`config.mk`:
```
export PLATFORM = asap7
export DESIGN_NAME = fixed_point_alu_core
export DESIGN_NICKNAME = d
export VERILOG_FILES = /design/src/rtl/fixed_point_alu_pkg.sv /design/src/rtl/fixed_point_divider.sv /design/src/rtl/fixed_point_alu_core.sv
export SDC_FILE = /design/constraint.sdc
export NUM_CORES = 2
export LEC_CHECK = 0
export ABC_AREA = 1
export BUFFER_PORTS_ARGS = -buffer_cell BUFx2_ASAP7_75t_R
export CAP_MARGIN = 20
export CORE_MARGIN = 1.5
export CORE_UTILIZATION = 45
export CORNER = TC
export DETAILED_ROUTE_END_ITERATION = 6
export SYNTH_ARGS = -nofsm -noshare
export SYNTH_HDL_FRONTEND = slang
export SYNTH_SLANG_ARGS = --single-unit
```
`constraint.sdc`:
```
# times in ps, capacitances in fF
create_clock -name clk -period 1170 [get_ports clk]
set_input_delay 0 -clock clk [delete_from_list [all_inputs] [get_ports clk]]
set_output_delay 0 -clock clk [all_outputs]
set_load 1 [all_outputs]
```
`src/rtl/fixed_point_alu_pkg.sv`:
```
// Shared op-codes, FSM states and range constants for the fixed-point ALU.
// Ports: none (package only).
package fixed_point_alu_pkg;

  localparam logic [2:0] OP_PLUS = 3'b000;
  localparam logic [2:0] OP_SUB  = 3'b001;
  localparam logic [2:0] OP_MUL  = 3'b010;
  localparam logic [2:0] OP_DIV  = 3'b011;
  localparam logic [2:0] OP_POW  = 3'b100;

  typedef enum logic [2:0] {
    S_IDLE,
    S_MUL,
    S_DIV,
    S_POW,
    S_POW_INV
  } state_e;

  function automatic logic [63:0] max_pos(input int unsigned n);
    return (64'd1 << (n - 1)) - 64'd1;
  endfunction

  function automatic logic [63:0] min_neg(input int unsigned n);
    return 64'd1 << (n - 1);
  endfunction

endpackage

```
`src/rtl/fixed_point_divider.sv`:
```
// Sequential unsigned restoring divider, one quotient bit per cycle.
// Ports: clk, rst_n, start, dividend, divisor -> quotient, done (1-cycle pulse).
module fixed_point_divider #(
  parameter int N = 16,
  parameter int F = 8
) (
  input  logic           clk,
  input  logic           rst_n,
  input  logic           start,
  input  logic [N+F-1:0] dividend,
  input  logic [N-1:0]   divisor,
  output logic [N+F-1:0] quotient,
  output logic           done
);
  import fixed_point_alu_pkg::*;

  localparam int DW = N + F;
  localparam int CW = $clog2(DW + 1);

  logic [DW-1:0] quo_q, quo_d;
  logic [N-1:0]  rem_q, rem_d;
  logic [N-1:0]  dvs_q, dvs_d;
  logic [CW-1:0] cnt_q, cnt_d;
  logic          busy_q, busy_d;
  logic          done_q, done_d;
  logic [N:0]    shl;
  logic [N:0]    diff;

  always_comb begin
    quo_d  = quo_q;
    rem_d  = rem_q;
    dvs_d  = dvs_q;
    cnt_d  = cnt_q;
    busy_d = busy_q;
    done_d = 1'b0;
    shl    = {rem_q, quo_q[DW-1]};
    diff   = shl - {1'b0, dvs_q};
    if (start) begin
      quo_d  = dividend;
      rem_d  = '0;
      dvs_d  = divisor;
      cnt_d  = CW'(DW);
      busy_d = 1'b1;
    end else if (busy_q) begin
      // quo_q doubles as dividend shifter and quotient collector
      if (diff[N]) begin
        rem_d = shl[N-1:0];
        quo_d = {quo_q[DW-2:0], 1'b0};
      end else begin
        rem_d = diff[N-1:0];
        quo_d = {quo_q[DW-2:0], 1'b1};
      end
      cnt_d = cnt_q - CW'(1);
      if (cnt_q == CW'(1)) begin
        busy_d = 1'b0;
        done_d = 1'b1;
      end
    end
  end

  always_ff @(posedge clk or negedge rst_n) begin
    if (!rst_n) begin
      quo_q  <= '0;
      rem_q  <= '0;
      dvs_q  <= '0;
      cnt_q  <= '0;
      busy_q <= 1'b0;
      done_q <= 1'b0;
    end else begin
      quo_q  <= quo_d;
      rem_q  <= rem_d;
      dvs_q  <= dvs_d;
      cnt_q  <= cnt_d;
      busy_q <= busy_d;
      done_q <= done_d;
    end
  end

  assign quotient = quo_q;
  assign done     = done_q;

endmodule

```
`src/rtl/fixed_point_alu_core.sv`:
```
// Sequential signed Q(I.F) ALU: add, sub, mul, div, integer power; start/done.
// Ports: clk, rst_n, start, op, a, b -> result, done. Macro: FIXED_POINT_ALU_SATURATE_EN.
module fixed_point_alu_core #(
  parameter int INTEGER_PART_WIDTH    = 8,
  parameter int FRACTIONAL_PART_WIDTH = 8,
  localparam int N = INTEGER_PART_WIDTH + FRACTIONAL_PART_WIDTH
) (
  input  logic         clk,
  input  logic         rst_n,
  input  logic         start,
  input  logic [2:0]   op,
  input  logic [N-1:0] a,
  input  logic [N-1:0] b,
  output logic [N-1:0] result,
  output logic         done
);
  import fixed_point_alu_pkg::*;

  localparam int F  = FRACTIONAL_PART_WIDTH;
  localparam int WW = 2 * N + 2;
  localparam int DW = N + F;
  localparam logic [N-1:0] MAX_POS = N'(max_pos(N));
  localparam logic [N-1:0] MIN_NEG = N'(min_neg(N));
  localparam logic [N-1:0] ONE     = N'(64'd1 << F);

  function automatic logic [N-1:0] mag(input logic [N-1:0] x);
    return x[N-1] ? -x : x;
  endfunction

  function automatic logic [N-1:0] fit(input logic signed [WW-1:0] v);
`ifdef FIXED_POINT_ALU_SATURATE_EN
    logic ovf;
    ovf = v[WW-1:N-1] != {(WW-N+1){v[WW-1]}};
    if (ovf) return v[WW-1] ? MIN_NEG : MAX_POS;
    return v[N-1:0];
`else
    return v[N-1:0];
`endif
  endfunction

  state_e               state_q, state_d;
  logic                 pend_q, pend_d;
  logic [2:0]           op_q, op_d;
  logic signed [N-1:0]  a_q, a_d;
  logic signed [N-1:0]  b_q, b_d;
  logic signed [N-1:0]  acc_q, acc_d;
  logic [N-1:0]         cnt_q, cnt_d;
  logic signed [2*N-1:0] prod_q, prod_d;
  logic                 pneg_q, pneg_d;
  logic                 dneg_q, dneg_d;
  logic                 dzero_q, dzero_d;
  logic                 dzneg_q, dzneg_d;
  logic [N-1:0]         result_q, result_d;
  logic                 done_q, done_d;

  logic signed [WW-1:0]  a_x, b_x, sum_x, dif_x;
  logic signed [WW-1:0]  mul_x, pow_x, quo_x, quo_u;
  logic signed [2*N-1:0] pow_p;
  logic signed [N-1:0]   exp_n;
  logic [N-1:0]          dvd_mag, dvs_mag;
  logic                  div_start, div_done;
  logic [DW-1:0]         div_q;

  assign a_x   = WW'(a_q);
  assign b_x   = WW'(b_q);
  assign sum_x = a_x + b_x;
  assign dif_x = a_x - b_x;
  assign mul_x = WW'(prod_q >>> F);
  assign pow_p = (2*N)'(acc_q) * (2*N)'(a_q);
  assign pow_x = WW'(pow_p >>> F);
  assign exp_n = b_q >>> F;
  assign quo_u = WW'({1'b0, div_q});
  assign quo_x = dneg_q ? -quo_u : quo_u;

  // POW_INV divides 1.0 by the accumulator; DIV uses the operands
  always_comb begin
    if (state_q == S_POW) begin
      dvd_mag = ONE;
      dvs_mag = mag(acc_q);
    end else begin
      dvd_mag = mag(a_q);
      dvs_mag = mag(b_q);
    end
  end

  fixed_point_divider #(
    .N (N),
    .F (F)
  ) u_div (
    .clk      (clk),
    .rst_n    (rst_n),
    .start    (div_start),
    .dividend ({dvd_mag, {F{1'b0}}}),
    .divisor  (dvs_mag),
    .quotient (div_q),
    .done     (div_done)
  );

  always_comb begin
    state_d   = state_q;
    pend_d    = pend_q;
    op_d      = op_q;
    a_d       = a_q;
    b_d       = b_q;
    acc_d     = acc_q;
    cnt_d     = cnt_q;
    prod_d    = prod_q;
    pneg_d    = pneg_q;
    dneg_d    = dneg_q;
    dzero_d   = dzero_q;
    dzneg_d   = dzneg_q;
    result_d  = result_q;
    done_d    = done_q;
    div_start = 1'b0;
    unique case (state_q)
      S_IDLE: begin
        if (pend_q) begin
          pend_d = 1'b0;
          unique case (1'b1)
            (op_q == OP_PLUS): begin
              result_d = fit(sum_x);
              done_d   = 1'b1;
            end
            (op_q == OP_SUB): begin
              result_d = fit(dif_x);
              done_d   = 1'b1;
            end
            (op_q == OP_MUL): begin
              prod_d  = (2*N)'(a_q) * (2*N)'(b_q);
              state_d = S_MUL;
            end
            (op_q == OP_DIV): begin
              div_start = 1'b1;
              dneg_d    = a_q[N-1] ^ b_q[N-1];
              dzero_d   = (b_q == '0);
              dzneg_d   = a_q[N-1];
              state_d   = S_DIV;
            end
            (op_q == OP_POW): begin
              acc_d   = ONE;
              cnt_d   = mag(exp_n);
              pneg_d  = exp_n[N-1];
              state_d = S_POW;
            end
            default: begin
              result_d = '0;
              done_d   = 1'b1;
            end
          endcase
        end else if (start) begin
          op_d   = op;
          a_d    = a;
          b_d    = b;
          pend_d = 1'b1;
          done_d = 1'b0;
        end
      end
      S_MUL: begin
        result_d = fit(mul_x);
        done_d   = 1'b1;
        state_d  = S_IDLE;
      end
      S_POW: begin
        if (cnt_q != '0) begin
          acc_d = fit(pow_x);
          cnt_d = cnt_q - N'(1);
        end else if (pneg_q) begin
          div_start = 1'b1;
          dneg_d    = acc_q[N-1];
          dzero_d   = (acc_q == '0);
          dzneg_d   = 1'b0;
          state_d   = S_POW_INV;
        end else begin
          result_d = acc_q;
          done_d   = 1'b1;
          state_d  = S_IDLE;
        end
      end
      S_DIV, S_POW_INV: begin
        if (div_done) begin
          if (dzero_q) result_d = dzneg_q ? MIN_NEG : MAX_POS;
          else         result_d = fit(quo_x);
          done_d  = 1'b1;
          state_d = S_IDLE;
        end
      end
      default: state_d = S_IDLE;
    endcase
  end

  always_ff @(posedge clk or negedge rst_n) begin
    if (!rst_n) begin
      state_q  <= S_IDLE;
      pend_q   <= 1'b0;
      op_q     <= '0;
      a_q      <= '0;
      b_q      <= '0;
      acc_q    <= '0;
      cnt_q    <= '0;
      prod_q   <= '0;
      pneg_q   <= 1'b0;
      dneg_q   <= 1'b0;
      dzero_q  <= 1'b0;
      dzneg_q  <= 1'b0;
      result_q <= '0;
      done_q   <= 1'b0;
    end else begin
      state_q  <= state_d;
      pend_q   <= pend_d;
      op_q     <= op_d;
      a_q      <= a_d;
      b_q      <= b_d;
      acc_q    <= acc_d;
      cnt_q    <= cnt_d;
      prod_q   <= prod_d;
      pneg_q   <= pneg_d;
      dneg_q   <= dneg_d;
      dzero_q  <= dzero_d;
      dzneg_q  <= dzneg_d;
      result_q <= result_d;
      done_q   <= done_d;
    end
  end

  assign result = result_q;
  assign done   = done_q;

endmodule

```
# Word-level counts from Yosys, hierarchy flattened
# Cells that the tools add are included.
[word_totals] word_cells=145 ff_bits=179
[classes] addsub=10 n_reduce_logical=18 multipliers=2 n_eq_ne=21 bitwise_logic=2 n_mux=72
[op_table] operator="16-bit two-way mux" n=22
[op_table] operator="16-bit negation" n=5
[op_table] operator="16-bit one-hot mux with 2 select lines" n=2
[op_table] operator="16-bit one-hot mux with 4 select lines" n=1
[op_table] operator="16-bit by 16-bit multiplier with 24-bit output" n=2
[op_table] operator="24-bit two-way mux" n=2
[op_table] operator="16-bit one-hot mux with 3 select lines" n=1
[op_table] operator="16-bit logical NOT" n=2
[op_table] operator="1-bit two-way mux" n=31
[op_table] operator="3-bit one-hot mux with 3 select lines" n=2
[op_table] operator="17-bit by 16-bit subtractor with 17-bit output" n=1
[op_table] operator="16-bit adder" n=1
[op_table] operator="16-bit nonzero test" n=1
[op_table] operator="16-bit by 1-bit subtractor with 16-bit output, second input constant" n=1
[op_table] operator="16-bit subtractor" n=1
[op_table] operator="2-bit != test, second input constant" n=7
[op_table] operator="3-bit by 2-bit == test with 1-bit output, second input constant" n=4
[op_table] operator="3-bit two-way mux" n=4
[op_table] operator="6-bit AND reduction" n=2
[op_table] operator="5-bit two-way mux" n=2
[op_table] operator="3-bit AND reduction" n=3
[op_table] operator="1-bit one-hot mux with 2 select lines" n=4
[op_table] operator="4-bit AND reduction" n=2
[op_table] operator="3-bit by 1-bit == test with 1-bit output, second input constant" n=2
[op_table] operator="15 further kinds" n=20

# Logic depth before layout (Yosys ltp)
[logic_depth] depth_word=5 ltp_mapped=26 depth_no_buf=22

# Modules after synthesis
# A second synthesis with hierarchy kept.
[unflattened] hier_cells=3438 area_unflattened_um2=393.704
[modules_own_cells] mod="fixed_point_alu_core" cells_each=2976 instances=1 area_per_inst_um2=330.747 seq_area_each_um2=40.941
[modules_own_cells] mod="fixed_point_divider" cells_each=462 instances=1 area_per_inst_um2=62.956 seq_area_each_um2=23.882

# Worst setup path after synthesis
# OpenSTA, ideal clock, no wires.
[synth_path] path_kind="reg-to-reg" startpoint="register a_q[1]" endpoint="register acc_q[15]" setup_slack_ps=323.5 setup_ps=23.7 n_path_buf=4 arrival_time_ps=822.8 stages_incl_launch_ff=23 cell_sequence="DFFASRHQNx1 BUFx3 BUFx2 BUFx2 BUFx2 NOR2x1 FAx1 INVx1 FAx1 FAx1 FAx1 INVx1 FAx1 INVx1 FAx1 XOR2x2 AND2x2 AO221x1 AOI21x1 OAI21x1 AOI21x1 XNOR2x2 OAI21x1"
[synth_between] elab_chain_cells=3
[synth_lines] item="start, declared" line_no="fixed_point_alu_core.sv:44" rtl="logic signed [N-1:0] a_q, a_d;"
[synth_lines] item="start signal, assigned" line_no="fixed_point_alu_core.sv:196" rtl="a_q <= '0;"
[synth_lines] item="start signal, assigned" line_no="fixed_point_alu_core.sv:211" rtl="a_q <= a_d;"
[synth_lines] item="16-bit by 16-bit multiplier with 24-bit output" line_no="fixed_point_alu_core.sv:69" rtl="assign pow_p = (2*N)'(acc_q) * (2*N)'(a_q);"
[synth_lines] item="16-bit two-way mux" line_no="fixed_point_alu_core.sv:164" rtl="if (cnt_q != '0) begin"
[synth_lines] item="16-bit one-hot mux with 2 select lines" line_no="fixed_point_alu_core.sv:115" rtl="unique case (state_q)"
[synth_lines] item="end signal, assigned" line_no="fixed_point_alu_core.sv:198" rtl="acc_q <= '0;"
[synth_lines] item="end signal, assigned" line_no="fixed_point_alu_core.sv:213" rtl="acc_q <= acc_d;"
[synth_lines] item="end, declared" line_no="fixed_point_alu_core.sv:46" rtl="logic signed [N-1:0] acc_q, acc_d;"
# No other way between the ends. The select of a mux whose other input is x is not followed.
# A chain may end at the register's enable or synchronous reset.

# Worst setup path in the final report
[layout_path] startpoint="register a_q[1]" endpoint="register prod_q[20]"
[layout_between] elab_chain_cells=1
[layout_lines] item="16-bit by 16-bit multiplier with 24-bit output" line_no="fixed_point_alu_core.sv:129" rtl="prod_d = (2*N)'(a_q) * (2*N)'(b_q);"
[layout_lines] item="end signal, assigned" line_no="fixed_point_alu_core.sv:215" rtl="prod_q <= prod_d;"
[layout_lines] item="end, declared" line_no="fixed_point_alu_core.sv:48" rtl="logic signed [2*N-1:0] prod_q, prod_d;"
# No other way between the ends.

==> qor.tcl <==
set qor(layout.area.seq_um2) 64.8
set qor(design.portCount) 55
set qor(cts_buffers) 17
set qor(clockBufferDepth) 2
set qor(design.final.nets) 4071
set qor(critPathSlowestCell) {DFFASRHQNx1_ASAP7_75t_R}
set qor(detail-route-antenna-nets) 0
set qor(numPortBuffers) 54
set qor(detail_route.wirelength.m2_um) 3580
set qor(clock_tree_from_tritoncts) {done}
set qor(setup.worst_path.start) {a_q[1]}
set qor(viasPerCell) 6.96
set qor(m4WireLength_um) 895
set qor(grt_pass1_vias) 25600
set qor(drc) 0
set qor(synth.cell_area_um2) 385
set qor(synth-main-ff-cell) {DFFASRHQNx1_ASAP7_75t_R}
set qor(layout_worst_path_cycle_share_pct) 80.6
set qor(arrival_ps) 1002
set qor(failed_checks) {max-slew violations}
set qor(ctsHtreeMaxLevel) 4
set qor(ys_seq_area_share_pct) 16.8
set qor(insertedDiodeCount) 0
set qor(cts_num_sinks) 171
set qor(worstRegToRegCells) 20
set qor(global_route.usage.total_pct) 11.3
set qor(cp_num_buf_inv) 5
set qor(top_cell_type_s_share_of_synthesized_area_pct) 18.6
set qor(crit_family) {adder cells}
set qor(drt-wirelength-per-cell_um) 2.40
set qor(timing.reg2reg.setup_slack_ps) 227
set qor(maxSlewViolCount) 6
set qor(critical_path_required_ps) 1229
set qor(synth_warnings) 1
set qor(design.core.area_um2) 844
set qor(clk_pin_slew_ps) 15
set qor(dp_hpwl_um) 7410
set qor(worstSetupPathDepth) 20
set qor(path_cells) {INVx1, AO22x1, AO32x1, FAx1, INVx1, FAx1, INVx1, FAx1, INVx1, FAx1, INVx1, FAx1, XOR2x2, AND3x1, AND3x1, AOI21x1, OAI21x1, AO21x1, XNOR2x2, OAI21x1}
set qor(synth.area.top_cells) {FAx1_ASAP7_75t_R, DFFASRHQNx1_ASAP7_75t_R, NOR2x1_ASAP7_75t_R}
set qor(setup-tns-final_ps) 0
set qor(measured_slew_at_the_worst_slew_check_pin_ps) 321
set qor(crit-reg2reg-launch) {a_q[1]}
set qor(critPathCaptureType) {register}
set qor(first_pass_iters) 4
set qor(core.rowCount) 107
set qor(wirelength_um) 9510
set qor(outcome) {finished with violations}
set qor(reg2reg_to) {prod_q[20]}
set qor(hold_path_class) {primary input to register}
set qor(synth.lib_cells_used.distinct) 47
set qor(largest_reg_flops) 24
set qor(clkLatencyLatePin_ps) 90
set qor(die_outline_area_mm2) 0.00104
set qor(synthArstFlopShare_pct) 100
set qor(critical_path.max_stage_delay_ps) 157
set qor(post_synth_inst_count) 3372
set qor(area_growth_pct) 8.42
set qor(initial_core_util_pct) 45.6
set qor(setup_viol_count_final) 0
set qor(worst_case_headroom_to_the_max_slew_limit_pct) -0.239
set qor(grt.overflow.total) 0
set qor(cts_root_buffer) {BUFx8_ASAP7_75t_R}
set qor(timing_hold_violations_final) 0
set qor(globalplace.congestion) 0.613
set qor(mostFrequentLayoutCells) {INVx1_ASAP7_75t_R, NOR2x1_ASAP7_75t_R, FAx1_ASAP7_75t_R}
set qor(final_common_cell) {INVx1_ASAP7_75t_R}
set qor(final_layout_size_suffix_gt1_share_pct) 24.4
set qor(die_height_um) 32.3
set qor(multi_input_area_um2) 273
set qor(timing.setup.critical_path_class) {register to register}
set qor(period_minus_slack_ps) 943
set qor(worst_setup_path_endpoint) {prod_q[20]}
set qor(drt_iter0_drc) 645
set qor(timing.fmax_mhz) 1060
set qor(finClkSkew_ps) 12.5
set qor(wire_length_of_the_first_global_routing_pass_um) 14600
set qor(postSynthAreaPerCell_um2) 0.114
set qor(die_width_um) 32.3
set qor(crit_fanout) 20
set qor(dominant_cell_type_by_area_after_synthesis) {FAx1_ASAP7_75t_R}
set qor(ys_seq_elements) 171
set qor(setup_repair_after_global_routing_missed_its_margin) {no}
set qor(dr_total_vias) 27600
set qor(max-cap-violations) 0
set qor(filler_cell_count) 4774
set qor(startpoint_type) {register}
set qor(wl_m3_um) 4790
set qor(grt_max_degree) 106
[worst min-delay path by stage]
| stage | start | end | slack [ps] | depth (start not counted) |
|---|---|---|---|---|
| 3_5_place_dp | rst_n | result[12] | 22 | 1 |
| 4_1_cts | op[1] | op_q[1] | 4 | 6 |
| 5_1_grt | start | pend_q | 6 | 5 |
| 2_1_floorplan | rst_n | a_q[0] | -21 | 0 |
| 3_3_place_gp | rst_n | result[12] | 22 | 1 |
| 6_report | op[1] | op_q[1] | 9 | 6 |
[worst reg2reg max path, stage delays in order (launching register included)]
cell	delay (ps)
DFFASRHQNx1_ASAP7_75t_R	157
INVx1_ASAP7_75t_R	90
AO22x1_ASAP7_75t_R	53
AO32x1_ASAP7_75t_R	39
FAx1_ASAP7_75t_R	43
INVx1_ASAP7_75t_R	19
FAx1_ASAP7_75t_R	42
INVx1_ASAP7_75t_R	20
FAx1_ASAP7_75t_R	53
INVx1_ASAP7_75t_R	25
FAx1_ASAP7_75t_R	57
INVx1_ASAP7_75t_R	25
FAx1_ASAP7_75t_R	71
XOR2x2_ASAP7_75t_R	54
AND3x1_ASAP7_75t_R	29
AND3x1_ASAP7_75t_R	28
AOI21x1_ASAP7_75t_R	15
OAI21x1_ASAP7_75t_R	23
AO21x1_ASAP7_75t_R	24
XNOR2x2_ASAP7_75t_R	36
OAI21x1_ASAP7_75t_R	12
[timing repair]
| item | 4_1_cts | 5_1_grt |
|---|---|---|
| hold buffers | 182 | 0 |
| endpoints found under the hold margin | 126 | 0 |
| setup buffers | 0 | 0 |
[stage by stage]
step | utilization, % | setup slack (ps) | instances | hold slack [ps] | area, µm²
final | 49.5 | 227 | 3962 | 8.86 | 417
after global routing | 49.5 | 193 | 3962 | 6.31 | 417
after CTS | 49.5 | 226 | 3962 | 3.77 | 417
after detailed placement | 47.0 | 235 | 3749 | 22.3 | 397
after global placement | 47.0 | 247 | 3749 | 22.1 | 397
after floorplan | - | 323 | 3542 | -21.2 | 392
[layer usage]
layer	GRT usage (%)	part of all wire, %	vias up
M7	0	0	-
M6	0	0	0
M5	2.35	2.5	0
M4	2.53	9.4	127
M3	23.2	50	1531
M2	26.9	38	16100
M1	-	-	9784
[final cells by class]
class | count | share of cell area (%)
clock buffer | 19 | 1.34
clock inverter | 12 | 0.458
inverter | 760 | 8.00
multi-input combinational | 2265 | 65.5
sequential | 171 | 15.5
tap | 268 | 1.87
tie | 171 | 1.79
timing repair buffer | 296 | 5.54
[kinds of logic (layout without fill, tap and decap cells)]
family,after synthesis,in the layout,synth area share (%)
xor+xnor,283,283,11.8
simple gates,1079,1079,25.0
flops,171,171,16.8
compound gates,545,545,15.3
fa+ha+maj,358,358,18.8
buf+inv,935,1087,12.2
other cells,1,171,0.0114
[synth_stat cells, types with 2 or more instances]
library cell             count
AND2x2_ASAP7_75t_R         143
AND2x4_ASAP7_75t_R           4
AND3x1_ASAP7_75t_R          68
AND4x1_ASAP7_75t_R           2
AND5x1_ASAP7_75t_R           6
AO21x1_ASAP7_75t_R         180
AO21x2_ASAP7_75t_R           3
AO221x1_ASAP7_75t_R         15
AO22x1_ASAP7_75t_R          24
AO22x2_ASAP7_75t_R           4
AO32x1_ASAP7_75t_R          24
AOI21x1_ASAP7_75t_R         73
AOI22x1_ASAP7_75t_R          5
BUFx2_ASAP7_75t_R          155
BUFx3_ASAP7_75t_R           13
BUFx4f_ASAP7_75t_R           4
BUFx6f_ASAP7_75t_R           2
DFFASRHQNx1_ASAP7_75t_R    171
FAx1_ASAP7_75t_R           351
INVx1_ASAP7_75t_R          752
INVx2_ASAP7_75t_R            6
MAJx2_ASAP7_75t_R            7
NAND2x1_ASAP7_75t_R        146
NAND2x2_ASAP7_75t_R          8
NAND3x1_ASAP7_75t_R          4
NOR2x1_ASAP7_75t_R         624
NOR2x2_ASAP7_75t_R           6
NOR3x1_ASAP7_75t_R           2
OA211x2_ASAP7_75t_R          9
OA21x2_ASAP7_75t_R          73
OA22x2_ASAP7_75t_R           9
OAI21x1_ASAP7_75t_R        112
OAI22x1_ASAP7_75t_R         12
OR2x2_ASAP7_75t_R           16
OR3x1_ASAP7_75t_R           42
OR4x1_ASAP7_75t_R            6
XNOR2x1_ASAP7_75t_R          2
XNOR2x2_ASAP7_75t_R         42
XOR2x2_ASAP7_75t_R         239
Power is not shown: default switching activity piles up to over one toggle a cycle in this logic, so the estimate is an artifact.
